**config.mk**
```make
export PLATFORM = asap7
export DESIGN_NAME = vc_fifo
export DESIGN_NICKNAME = d
export VERILOG_FILES = /design/src/rtl/vc_fifo.sv
export SDC_FILE = /design/constraint.sdc
export NUM_CORES = 1
export LEC_CHECK = 0
export ABC_AREA = 1
export BUFFER_PORTS_ARGS = -buffer_cell BUFx2_ASAP7_75t_R
export CORE_ASPECT_RATIO = 1.25
export CORE_UTILIZATION = 50
export CORNER = WC
export DETAILED_ROUTE_END_ITERATION = 16
export PLACE_DENSITY = 0.75
export SLEW_MARGIN = 20
export SYNTH_ARGS = -nofsm -noshare
export SYNTH_HDL_FRONTEND = slang
export SYNTH_SLANG_ARGS = --single-unit
```
**constraint.sdc**
```tcl
# times in ps, capacitances in fF
create_clock -name clk -period 740 [get_ports clk]
set_input_delay 111 -clock clk [delete_from_list [all_inputs] [get_ports clk]]
set_output_delay 111 -clock clk [all_outputs]
set_load 1 [all_outputs]
```
**src/rtl/vc_fifo.sv**
```systemverilog
// ---------------------------------------------------------------------------
// vc_fifo - multi-virtual-channel router input buffer.
//
// Holds NUM_VC independent circular queues of DEPTH flits each, kept in one
// two-dimensional storage array. Each cycle one write and one read may be
// issued, each naming its own VC. The read path is first-word-fall-through:
// odata always shows the head flit of VC rd_vc, or 0 when that VC is empty.
//
// Parameters:
//   DATAW  - flit width in bits
//   DEPTH  - flits per VC (>= 2, need not be a power of two)
//   NUM_VC - number of virtual channels (>= 1)
//   PKTLEN - flits per packet, used for ordy (1 <= PKTLEN <= DEPTH)
//   VCW    - VC select width (derived)
//   CNTW   - occupancy counter width (derived)
//
// Ports:
//   clk      - clock, all state updates on the rising edge
//   rst_     - synchronous reset, active-high; clears pointers and counts
//   idata    - write flit
//   wr_en    - write request
//   wr_vc    - target VC of the write
//   rd_en    - read request
//   rd_vc    - source VC of the read; also selects odata
//   odata    - head flit of VC rd_vc, 0 when that VC is empty
//   empty    - bit v set when VC v holds no flits
//   full     - bit v set when VC v holds DEPTH flits
//   ordy     - bit v set when VC v has room for a whole packet
//   cnt_flat - per-VC occupancy, VC v in bits [v*CNTW +: CNTW]
//   err      - (only with VC_FIFO_ERR_EN) sticky {underflow, overflow}
//
// Optional feature: define VC_FIFO_ERR_EN to add the sticky err output.
// ---------------------------------------------------------------------------
module vc_fifo #(
    parameter int  DATAW  = 32,
    parameter int  DEPTH  = 4,
    parameter int  NUM_VC = 2,
    parameter int  PKTLEN = 4,
    localparam int VCW    = (NUM_VC > 1) ? $clog2(NUM_VC) : 1,
    localparam int CNTW   = $clog2(DEPTH + 1)
) (
    input  logic                   clk,
    input  logic                   rst_,
    input  logic [DATAW-1:0]       idata,
    input  logic                   wr_en,
    input  logic [VCW-1:0]         wr_vc,
    input  logic                   rd_en,
    input  logic [VCW-1:0]         rd_vc,
    output logic [DATAW-1:0]       odata,
    output logic [NUM_VC-1:0]      empty,
    output logic [NUM_VC-1:0]      full,
    output logic [NUM_VC-1:0]      ordy,
    output logic [NUM_VC*CNTW-1:0] cnt_flat
`ifdef VC_FIFO_ERR_EN
    ,
    output logic [1:0]             err
`endif
);

    localparam int              PW       = (DEPTH > 1) ? $clog2(DEPTH) : 1;
    localparam logic [PW-1:0]   PTR_LAST = PW'(DEPTH - 1);
    localparam logic [CNTW-1:0] CNT_FULL = CNTW'(DEPTH);
    localparam logic [CNTW-1:0] CNT_PKT  = CNTW'(PKTLEN);

    // Flit storage; deliberately not reset.
    logic [DATAW-1:0] mem_q [NUM_VC][DEPTH];

    logic [PW-1:0]    wr_ptr_q [NUM_VC];
    logic [PW-1:0]    wr_ptr_d [NUM_VC];
    logic [PW-1:0]    rd_ptr_q [NUM_VC];
    logic [PW-1:0]    rd_ptr_d [NUM_VC];
    logic [CNTW-1:0]  cnt_q    [NUM_VC];
    logic [CNTW-1:0]  cnt_d    [NUM_VC];

    logic [NUM_VC-1:0] wr_hit;
    logic [NUM_VC-1:0] rd_hit;

    // Values of the VCs named by wr_vc / rd_vc. An out-of-range VC matches
    // nothing, so it looks invalid and empty and its request is dropped.
    logic              wr_vc_ok;
    logic              wr_full_sel;
    logic [PW-1:0]     wr_ptr_sel;
    logic              rd_empty_sel;
    logic [PW-1:0]     rd_ptr_sel;

    logic              rd_ok;
    logic              wr_ok;

    function automatic logic [PW-1:0] ptr_inc(input logic [PW-1:0] p);
        // Explicit wrap so DEPTH need not be a power of two.
        return (p == PTR_LAST) ? '0 : p + 1'b1;
    endfunction

    // ------------------------------------------------------------------
    // Per-VC status flags and flattened occupancy
    // ------------------------------------------------------------------
    generate
        for (genvar gi = 0; gi < NUM_VC; gi++) begin : g_vc
            assign empty[gi] = (cnt_q[gi] == '0);
            assign full[gi]  = (cnt_q[gi] == CNT_FULL);
            // cnt never exceeds DEPTH, so the subtraction cannot wrap.
            assign ordy[gi]  = ((CNT_FULL - cnt_q[gi]) >= CNT_PKT);
            assign cnt_flat[gi*CNTW +: CNTW] = cnt_q[gi];
            assign wr_hit[gi] = wr_ok & (wr_vc == VCW'(gi));
            assign rd_hit[gi] = rd_ok & (rd_vc == VCW'(gi));
        end
    endgenerate

    // ------------------------------------------------------------------
    // Select the state of the addressed VCs
    // ------------------------------------------------------------------
    always_comb begin
        wr_vc_ok     = 1'b0;
        wr_full_sel  = 1'b0;
        wr_ptr_sel   = '0;
        rd_empty_sel = 1'b1;
        rd_ptr_sel   = '0;
        for (int v = 0; v < NUM_VC; v++) begin
            if (wr_vc == VCW'(v)) begin
                wr_vc_ok    = 1'b1;
                wr_full_sel = full[v];
                wr_ptr_sel  = wr_ptr_q[v];
            end
            if (rd_vc == VCW'(v)) begin
                rd_empty_sel = empty[v];
                rd_ptr_sel   = rd_ptr_q[v];
            end
        end
    end

    assign rd_ok = rd_en & ~rd_empty_sel;
    // A full VC still accepts a write when the same cycle drains it.
    assign wr_ok = wr_en & wr_vc_ok &
                   (~wr_full_sel | (rd_ok & (rd_vc == wr_vc)));

    // Zero-latency head read; no write-to-read bypass, so a flit written
    // this cycle appears only after the edge.
    assign odata = rd_empty_sel ? '0 : mem_q[rd_vc][rd_ptr_sel];

    // ------------------------------------------------------------------
    // Next-state for pointers and counts
    // ------------------------------------------------------------------
    always_comb begin
        for (int v = 0; v < NUM_VC; v++) begin
            wr_ptr_d[v] = wr_hit[v] ? ptr_inc(wr_ptr_q[v]) : wr_ptr_q[v];
            rd_ptr_d[v] = rd_hit[v] ? ptr_inc(rd_ptr_q[v]) : rd_ptr_q[v];
            case ({wr_hit[v], rd_hit[v]})
                2'b10:   cnt_d[v] = cnt_q[v] + 1'b1;
                2'b01:   cnt_d[v] = cnt_q[v] - 1'b1;
                default: cnt_d[v] = cnt_q[v];
            endcase
        end
    end

    always_ff @(posedge clk) begin
        if (rst_) begin
            for (int v = 0; v < NUM_VC; v++) begin
                wr_ptr_q[v] <= '0;
                rd_ptr_q[v] <= '0;
                cnt_q[v]    <= '0;
            end
        end else begin
            for (int v = 0; v < NUM_VC; v++) begin
                wr_ptr_q[v] <= wr_ptr_d[v];
                rd_ptr_q[v] <= rd_ptr_d[v];
                cnt_q[v]    <= cnt_d[v];
            end
        end
    end

    // Storage write; wr_ok guarantees wr_vc is in range.
    always_ff @(posedge clk) begin
        if (!rst_ && wr_ok) begin
            mem_q[wr_vc][wr_ptr_sel] <= idata;
        end
    end

`ifdef VC_FIFO_ERR_EN
    // ------------------------------------------------------------------
    // Sticky error flags: [0] dropped write, [1] dropped read
    // ------------------------------------------------------------------
    logic [1:0] err_q;
    logic [1:0] err_d;

    always_comb begin
        err_d = err_q | {rd_en & ~rd_ok, wr_en & ~wr_ok};
    end

    always_ff @(posedge clk) begin
        if (rst_) begin
            err_q <= '0;
        end else begin
            err_q <= err_d;
        end
    end

    assign err = err_q;
`endif

endmodule

```
# == Word level (Yosys, flattened, before mapping) ==
# Memory sizes are Yosys's and may differ from the RTL's.
# Cells that the tools add are included.
# op_classes
bitwise,20
mux,31
eq_ne,11
n_lt_le_gt_ge,5
addsub,10
reduce_logical,5
# op_table
cell,n
2-to-1 mux 128 bit,1
2-to-1 mux 32 bit,4
binary-select mux 32 bit (select 2 bit),1
demux 32 bit (select 2 bit),1
2-to-1 mux 2 bit,14
equality test 2 bit (second input constant),6
greater-or-equal comparator 3 bit (second input constant),4
one-hot mux 3 bit (2 select lines),2
adder 2 x 1 -> 2 bit (second input constant),4
AND 1 bit,7
OR 1 bit,7
adder 3 x 1 -> 3 bit (second input constant),2
equality test 3 bit (second input constant),2
zero test 3 bit,2
2-to-1 mux 1 bit,6
2-to-1 mux 3 bit,2
inverter 2 -> 3 bit,2
subtractor 3 x 1 -> 3 bit (second input constant),2
subtractor 3 bit (first input constant),2
equality test 2 x 1 -> 1 bit (second input constant),2
inverter 1 bit,4
< comparator 3 x 1 -> 1 bit (second input constant),1
logical AND 1 bit,2
equality test 1 bit,1
zero test 1 bit,1
# word_totals
mem_count,4
mem_bits_rw,270
inputBits,38
register_bits,0
# memory_table
name,words,width,rd,rd_ports_with_merged_regs,wr,line,rtl
mem_q,2,128,1,0,1,66,logic [DATAW-1:0] mem_q [NUM_VC][DEPTH];
cnt_q,2,3,2,0,2,72,logic [CNTW-1:0] cnt_q [NUM_VC];
rd_ptr_q,2,2,2,0,2,70,logic [PW-1:0] rd_ptr_q [NUM_VC];
wr_ptr_q,2,2,2,0,2,68,logic [PW-1:0] wr_ptr_q [NUM_VC];

# == Depth between registers and ports, before layout ==
# Gate-level depths: netlist of run 1.
# An unclocked memory read counts as a cell.
# logic_depth
depth_word,12
ltp_mapped,12
depth_no_buf,10

# == Worst setup path after synthesis of run 1 ==
# No wires, ideal clock.
# synth_path
path_type,in2out
startpoint,input port rd_vc
endpoint,output port odata[10]
slack_ps,233.2
arrival_time_ps,395.8
cell_stages,9
cell_sequence,BUFx12f NAND2x1 OA21x2 BUFx2 BUFx2 AO21x1 AO21x1 AND3x1 NOR3x1
# synth_between
elab_chain_len,6
# synth_lines
item,line,rtl
start: declaration,48,"input logic [VCW-1:0] rd_vc,"
"parallel branches: the longest is 5 deep, another holds memory (2 x 128 bit)",-,
2-to-1 mux 32 bit *,138,assign odata = rd_empty_sel ? '0 : mem_q[rd_vc][rd_ptr_sel];
end: declaration,49,"output logic [DATAW-1:0] odata,"
# Mark *: on every way between the ends. The select of a mux whose other input is x is not followed.

==> results of run 1 <==
critical path: stages, from the launching register on:
cell	delay, ps
DFFHQNx1	86
INVx1	29
NAND2x1	21
OA21x2	45
BUFx4	100
AO21x1	49
AO21x1	25
AND3x1	41
NOR3x1	27
BUFx2	41
kinds of logic (layout without fill, tap and decap cells):
logic type,after synthesis,count (layout),synth area share
compound gates,541,541,0.261
simple gates,420,420,0.253
buf+inv,178,170,0.0838
flops,270,270,0.398
xor+xnor,5,5,0.00405
cells in the final DEF, fill, tap and decap left out:
cell          Yosys  layout
OR3x1             4       4
OAI21x1         140     140
AND2x4            5       5
BUFx6f            8      11
BUFx4             3       1
INVx4             0       1
NOR3x1           32      32
INVx2             1       1
INVx3             2       4
OA21x2            8       8
BUFx5             0       9
BUFx2            83      91
BUFx16f           0      16
INVx1            25      21
AND2x2            2       2
NOR2x2            7       7
BUFx24            0       2
BUFx4f            8       4
NOR2x1          145     145
XOR2x2            5       5
BUFx8             0       3
OR2x2             2       2
OR4x1             1       1
BUFx3            33       3
NAND2x1          19      19
NAND3x2           4       4
INVx6             0       2
AOI21x1           7       7
NAND2x2           4       4
CKINVDCx6p67      0       1
AND3x1           69      69
DFFHQNx1        270     270
AO21x1          386     386
NAND3x1         126     126
layer usage:
metal,up-vias,wire length (um)
M3,652,1930
M6,0,0
M4,55,374
M1,4812,-
M2,6961,1500
M7,-,0
M5,0,55
power groups by stage:
stage                     Combinational [mW]  Clock (mW)  Sequential [mW]
after detailed placement               0.219           0            0.538
after CTS                              0.220       0.264            0.527
after floorplan                        0.197           0            0.532
final                                  0.221       0.263            0.527
after global placement                 0.217           0            0.537
after global routing                   0.233       0.274            0.531
worst max-delay path by stage:
stage | startpoint | end | slack, ps
after detailed placement | wr_vc | mem_q[0][3] | 85
after floorplan | rd_vc | odata[10] | 233
after CTS | rd_ptr_q[0][2] | odata[24] | 12
after global routing | rd_ptr_q[0][2] | odata[24] | 2
after global placement | wr_vc | mem_q[0][2] | 92
final | rd_ptr_q[0][2] | odata[24] | 23
flip-flops by register name, indices dropped and copies added (netlist names):
register,cells
cnt_q,6
mem_q,256
rd_ptr_q,4
wr_ptr_q,4
metrics by stage:
step	worst slack (ps)	cell area, sq um	total power, mW
after floorplan	233	198	0.729
after global placement	91.7	197	0.754
after detailed placement	84.8	197	0.757
after CTS	12.1	204	1.01
after global routing	1.91	205	1.04
final	22.8	205	1.01
repair_timing:
| action | 4_1_cts | 5_1_grt |
|---|---|---|
| resized for setup | 0 | 2 |
| setup buffers | 0 | 0 |
| endpoints found under the setup margin | 0 | 13 |
final cells by class:
cell class | count | area share
Clock buffer | 24 | 0.0314
Timing Repair Buffer | 116 | 0.0499
Inverter | 28 | 0.00720
Clock inverter | 2 | 0.00228
Multi-Input combinational cell | 966 | 0.501
Tap cell | 164 | 0.0234
Sequential cell | 270 | 0.385
==> qor.csv, run 1 <==
metric,value,unit
count of filler cells inserted in the layout,1951,
die outline area,480,sq um
fraction of the yosys area taken by sequential cells,0.398,
cell taking the most area after synthesis,DFFHQNx1,
Mapped Cells,1414,
Finish-stage setup viols,0,
yosys synthesis warning count,1,
number of global-route vias before repair,11600,
achievable frequency,1.39,GHz
via count normalized by instance count,7.95,
part of the power in combinational logic,0.218,
nature of the critical path endpoint,output port,
grt M2 use,0.232,
register bit total from synthesis,270,
library cells used by synthesis,28,
min Tclk post-route,717,ps
Setup Crit Path Kind,flop to output port,
"FFs w/ async S/R, synth",0,
starting utilization of the core area,0.503,
setup repair after global routing missed its margin,no,
top post-synthesis cells by area,"DFFHQNx1 40%, AO21x1 17%, NAND3x1 10%",
sink of the worst hold path,cnt_q[0][1],
clock sink total,270,
n_diodes,0,
Sw Ratio,0.268,
global-route usage over all layers,0.0965,
average detailed-routed wire length per instance,2.45,um
insertion delay to the later sink of the worst-skew pair,120,ps
number of iterations in the first detailed-routing pass,4,
clock power share,0.260,
Total Wirelength,3850,um
Worst Path Max Fanout,58,
Sequential Area,78.7,sq um
share of the synthesized area in the top cell type,0.398,
post-detailed-route DRC marker count,0,
count of input and output buffers,81,
first-iteration detailed-routing DRC count,284,
maximum capacitance violations,0,
worst reg2reg path startpoint,cnt_q[0][4],
worst vdd ir,0.00240,V
core area,393,sq um
TritonCTS clock tree,built,
die height,24.2,um
most frequently used cell type in the post-synthesis netlist,AO21x1,
hold depth,2,
final worst hold slack,18.6,ps
worst setup skew after layout,11.0,ps
leakage power total,2300,nW
flip-flop cell with the highest count after synthesis,DFFHQNx1,
area growth from synthesis to layout,3.43,%
proportion of layout cells with a drive suffix above 1,0.132,
Crit path arrival time,606,ps
Syn Std Cell Area,198,sq um
net count after synthesis,1452,
post-route ant nets,0,
H-tree depth,1,
Post-Syn Area per Cell,0.140,sq um
Hold Path Class,input pin to flop,
setup TNS after final layout,0,ps
"reg-to-reg slack, setup",123,ps
Site Rows,82,
count of final hold-check violations,0,
hold_sp,rst_,
most frequent cells after synthesis,"386 x AO21x1, 270 x DFFHQNx1, 145 x NOR2x1",
GRT busiest layer,M2,
"Remaining Overflow, GRT",0,
share of power burned in registers,0.521,
CTS Root Cell,BUFx8,
internal cell power,0.737,mW
reported net switching power,0.271,mW
placer congestion estimate,0.542,
capturing point of the worst reg2reg path,mem_q[1][7],
M4 demand-to-capacity share in global routing,0.0181,
clock slew seen by the registers of the worst setup and hold paths,22,ps
number of hold-repair buffers added at the cts stage,0,
run status,completed,
routed via count,12500,
area of combinational cells with multiple inputs,103,sq um
required time of the critical path,629,ps
cell count after placement,1542,
largest net degree at the start of global routing,71,
maximum buffer depth of the clock tree,3,
critical path startpoint category,flop,
post-route insts no fill,1570,
Power per Cell Area,4930,mW/mm^2
Slew headroom,0.255,
IO Pins,82,
sum of net half-perimeters after detailed placement,2320,um
M3 track demand over resource,0.204,
fraction of the cycle the final worst path needs,0.969,
x dimension of the die,19.8,um
final layout net count,1436,
max-slew violations,0,
first-pass GRT wire length,6060,um
pin slew with the least headroom to its limit,238,ps
reg2reg path depth,10,
clock buffers created by TritonCTS,16,
final core utilization,0.520,
Note: power is estimated with default switching activity, not from simulation.
==> run 2: changes to the inputs <==
- CORE_ASPECT_RATIO: 1.25 -> 1.5
- REMOVE_ABC_BUFFERS: default -> 1
==> qor.csv, run 2 (same netlist as run 1, synthesis figures left out) <==
metric,value,unit
sink of the worst hold path,cnt_q[0][1],
worst reg2reg path startpoint,cnt_q[0][4],
post-detailed-route DRC marker count,0,
count of final hold-check violations,0,
Crit path arrival time,604,ps
Worst Path Max Fanout,40,
Sequential Area,78.7,sq um
worst setup skew after layout,12.9,ps
max-slew violations,0,
cell area reported after detailed placement,197,sq um
area growth from synthesis to layout,2.58,%
capturing point of the worst reg2reg path,mem_q[1][67],
post-route insts no fill,1578,
core area,389,sq um
area of combinational cells with multiple inputs,103,sq um
Sw Ratio,0.270,
largest registers in the final layout,"mem_q: 256 flops, cnt_q: 6 flops",
routed via count,12600,
die outline area,481,sq um
Slew headroom,0.231,
post-CTS repair timing setup buffer count,0,
die height,26.4,um
clock sink total,270,
required time of the critical path,629,ps
largest net degree at the start of global routing,65,
internal cell power,0.717,mW
average detailed-routed wire length per instance,2.51,um
Site Rows,89,
part of the power in combinational logic,0.223,
setup repair after global routing missed its margin,no,
first-pass GRT wire length,6170,um
x dimension of the die,18.2,um
min Tclk post-route,715,ps
H-tree depth,1,
starting utilization of the core area,0.508,
nature of the critical path endpoint,output port,
count of filler cells inserted in the layout,1962,
achievable frequency,1.40,GHz
number of iterations in the first detailed-routing pass,6,
most frequent standard cell in the layout excluding fill and tap cells,AO21x1,
critical path startpoint category,flop,
count of input and output buffers,81,
n_diodes,0,
post-route ant nets,0,
"slowest stage cell, crit path",DFFHQNx1,
reported net switching power,0.266,mW
worst vdd ir,0.00292,V
Setup Crit Path Kind,flop to output port,
critical path buffer and inverter count,3,
most used cells in the layout excluding fill and tap cells,"386 x AO21x1, 270 x DFFHQNx1, 145 x NOR2x1",
TritonCTS clock tree,built,
reg2reg path depth,10,
run status,completed,
first-iteration detailed-routing DRC count,253,
Top reg by flops,mem_q,
insertion delay to the later sink of the worst-skew pair,121,ps
final layout net count,1431,
cells along the critical path,INVx1 -> NAND2x1 -> OA21x2 -> BUFx3 -> AO21x1 -> AO21x1 -> AND3x1 -> NOR3x1 -> BUFx2,
final worst hold slack,16.8,ps
via count normalized by instance count,7.97,
most frequent cell on the critical path,AO21x1,
Total Wirelength,3960,um
worst stage delay on the critical path,89,ps
maximum buffer depth of the clock tree,3,
Finish-stage setup viols,0,
global-route usage over all layers,0.0971,
placer congestion estimate,0.548,
fraction of the cycle the final worst path needs,0.967,
IO Pins,82,
sum of net half-perimeters after detailed placement,2370,um
finished layout cell area,203,sq um
clock slew seen by the registers of the worst setup and hold paths,24,ps
number of global-route vias before repair,11700,
cell count after placement,1554,
Power per Cell Area,4850,mW/mm^2
"reg-to-reg slack, setup",126,ps
clock buffers created by TritonCTS,15,
proportion of layout cells with a drive suffix above 1,0.129,
"Remaining Overflow, GRT",0,
maximum capacitance violations,0,
leakage power total,2250,nW
cell class contributing the biggest share of worst-path delay,buffers and inverters,
share of power burned in registers,0.535,
CTS Root Cell,BUFx8,
hold depth,2,
flip-flop count of the largest register after layout,256,
pin slew with the least headroom to its limit,246,ps
hold_sp,rst_,
clock power share,0.242,
Hold Path Class,input pin to flop,
==> run 2: cell count changes in the layout (fill, tap and decap cells not counted) <==
cell          delta
INVx8            +1
BUFx10           +2
BUFx4f           -2
BUFx24           -1
BUFx5            -3
BUFx3            +8
INVx6            -1
CKINVDCx6p67     -1
BUFx2            -2
BUFx16f          -4
BUFx6f           -3
==> run 2: timing repair <==
action                                  CTS  global route
gates resized for setup                   0             1
hold buffers                              0             0
endpoints found under the setup margin    0            11
==> run 2: cell type report <==
type	instances	share of cell area
clock buffers	23	0.0279
clock inverters	1	0.000718
inverters	28	0.00726
multi-input cells	966	0.505
flip-flops and latches	270	0.388
well taps	178	0.0256
repair buffers	112	0.0453
==> run 2: how the worst max path moves through the flow <==
stage                 to  depth (start not counted)            from
2_1_floorplan  odata[10]                          7  rd_ptr_q[0][2]
3_3_place_gp   odata[11]                          9           rd_vc
3_5_place_dp    odata[5]                          9           rd_vc
4_1_cts         odata[5]                          9  rd_ptr_q[0][2]
5_1_grt         odata[1]                          9  rd_ptr_q[0][2]
6_report       odata[10]                          9  rd_ptr_q[0][2]
==> run 2: layer usage <==
metal	vias up	track usage	wire (um)
M1	4801	-	-
M2	7044	0.224	1480
M3	667	0.211	2070
M4	63	0.0164	344
M5	0	0.0161	72
M6	0	0	0
M7	-	0	0
==> run 2: power by group through the flow <==
stage	sequential (mW)	combinational (mW)	clock, mW
finish	0.527	0.220	0.239
global route	0.531	0.232	0.249
CTS	0.527	0.220	0.240
detailed placement	0.538	0.219	0
global placement	0.537	0.217	0
floorplan	0.532	0.180	0
==> run 2: metrics by stage <==
stage	setup TNS [ps]	util	setup slack, ps	power [mW]
after CTS	0	0.521	21.6	0.987
after floorplan	-73783	-	-437	0.712
after detailed placement	0	0.506	79.8	0.757
after global routing	0	0.521	0.932	1.01
final	0	0.521	24.8	0.985
after global placement	0	0.506	83.2	0.753
==> run 2: worst reg2reg max path: stages (launching register included) <==
cell	delay [ps]
DFFHQNx1	110
NAND2x2	43
OAI21x1	42
AOI21x1	23
OAI21x1	52
NOR2x2	43
NAND2x2	42
NOR2x2	63
BUFx6f	81
NAND3x1	76
OAI21x1	26
==> run 3: changes to the inputs <==
- PLACE_DENSITY: 0.75 -> default
- PLACE_DENSITY_LB_ADDON: default -> 0.05
==> qor.csv, run 3 (same netlist as run 1, synthesis figures left out) <==
metric,value,unit
count of final hold-check violations,0,
final core utilization,0.527,
leakage power total,2290,nW
CTS Root Cell,BUFx8,
IO Pins,82,
Setup Crit Path Kind,flop to output port,
fraction of the cycle the final worst path needs,0.946,
H-tree depth,1,
global-route usage over all layers,0.102,
insertion delay to the later sink of the worst-skew pair,121,ps
Crit path arrival time,589,ps
final worst hold slack,15.3,ps
post-route insts no fill,1587,
sum of net half-perimeters after detailed placement,2450,um
worst vdd ir,0.00302,V
die outline area,481,sq um
worst setup skew after layout,12.3,ps
final layout net count,1437,
most frequent standard cell in the layout excluding fill and tap cells,AO21x1,
required time of the critical path,629,ps
largest registers in the final layout,"mem_q: 256 flops, cnt_q: 6 flops",
average detailed-routed wire length per instance,2.60,um
x dimension of the die,18.2,um
critical path startpoint category,flop,
die height,26.4,um
nature of the critical path endpoint,output port,
routed via count,12400,
number of hold-repair buffers added at the cts stage,0,
via count normalized by instance count,7.81,
Total Wirelength,4120,um
Power per Cell Area,4890,mW/mm^2
"Remaining Overflow, GRT",0,
core area,389,sq um
cell count after placement,1557,
Finish-stage setup viols,0,
first-iteration detailed-routing DRC count,207,
finished layout cell area,205,sq um
largest net degree at the start of global routing,65,
count of input and output buffers,81,
clock slew seen by the registers of the worst setup and hold paths,24,ps
clock buffers created by TritonCTS,16,
pin slew with the least headroom to its limit,239,ps
maximum capacitance violations,0,
area growth from synthesis to layout,3.59,%
achievable frequency,1.43,GHz
first-pass GRT wire length,6380,um
Worst Path Max Fanout,52,
max-slew violations,0,
cell area reported after detailed placement,198,sq um
TritonCTS clock tree,built,
Slew headroom,0.255,
post-route ant nets,0,
min Tclk post-route,700,ps
maximum buffer depth of the clock tree,3,
run status,completed,
number of global-route vias before repair,11700,
flip-flop count of the largest register after layout,256,
post-CTS repair timing setup buffer count,0,
Resize count post-CTS,0,
proportion of layout cells with a drive suffix above 1,0.134,
clock sink total,270,
Top reg by flops,mem_q,
post-detailed-route DRC marker count,0,
n_diodes,0,
most used cells in the layout excluding fill and tap cells,"386 x AO21x1, 270 x DFFHQNx1, 145 x NOR2x1",
placer congestion estimate,0.535,
number of iterations in the first detailed-routing pass,3,
Hold Path Class,input pin to flop,
setup repair after global routing missed its margin,no,
starting utilization of the core area,0.508,
Site Rows,89,
setup TNS after final layout,0,ps
## run 3: cell count changes in the layout (fill, tap and decap cells not counted), sizes merged
cell / before / now
INV: 29 / 31
BUF: 135 / 141
CKINVDC: 0 / 1
## run 3: worst paths after layout
check / endpoint / slack, ps / startpoint / cells past startpoint
max: odata[29] / 40 / rd_ptr_q[0][2] / 9
min: cnt_q[0][1] / 15 / rst_ / 2
max reg2reg: mem_q[1][82] / 142 / cnt_q[0][1] / 10
min reg2reg: mem_q[0][81] / 76 / mem_q[0][81] / 1
## run 3: per-stage QoR
| stage | setup slack (ps) | total power [mW] |
|---|---|---|
| finish | 39.8 | 1.00 |
| CTS | 41.1 | 1.01 |
| global route | 10.3 | 1.03 |
| detailed placement | 98.3 | 0.758 |
| global placement | 105 | 0.756 |
| floorplan | -437 | 0.712 |
## run 3: area by class of cell
cell class	count	area [sq um]
well taps	178	5.19
multi-input cells	966	103
repair buffers	117	10.4
inverters	28	1.47
clock inverters	4	0.539
clock buffers	24	6.11
flip-flops and latches	270	78.7
fillers	2055	184
## run 3: where the power goes
group | switching [mW] | internal (mW) | total (mW)
Clock | 0.120 | 0.135 | 0.255
Combinational | 0.0997 | 0.120 | 0.221
Sequential | 0.0525 | 0.473 | 0.526
Total | 0.272 | 0.728 | 1.00
## run 3: critical path: stages, from the launching register on
cell      delay [ps]
DFFHQNx1          86
INVx1             29
NAND2x1           21
OA21x2            50
BUFx5             77
AO21x1            47
AO21x1            25
AND3x1            44
NOR3x1            24
BUFx2             39
## run 3: metal layers
metal | global-route usage | up-vias | wire length (um)
M1 | - | 4817 | -
M2 | 0.240 | 7047 | 1690
M3 | 0.217 | 479 | 2100
M4 | 0.0171 | 57 | 261
M5 | 0.0160 | 0 | 69
M6 | 0 | 0 | 0
M7 | 0 | - | 0
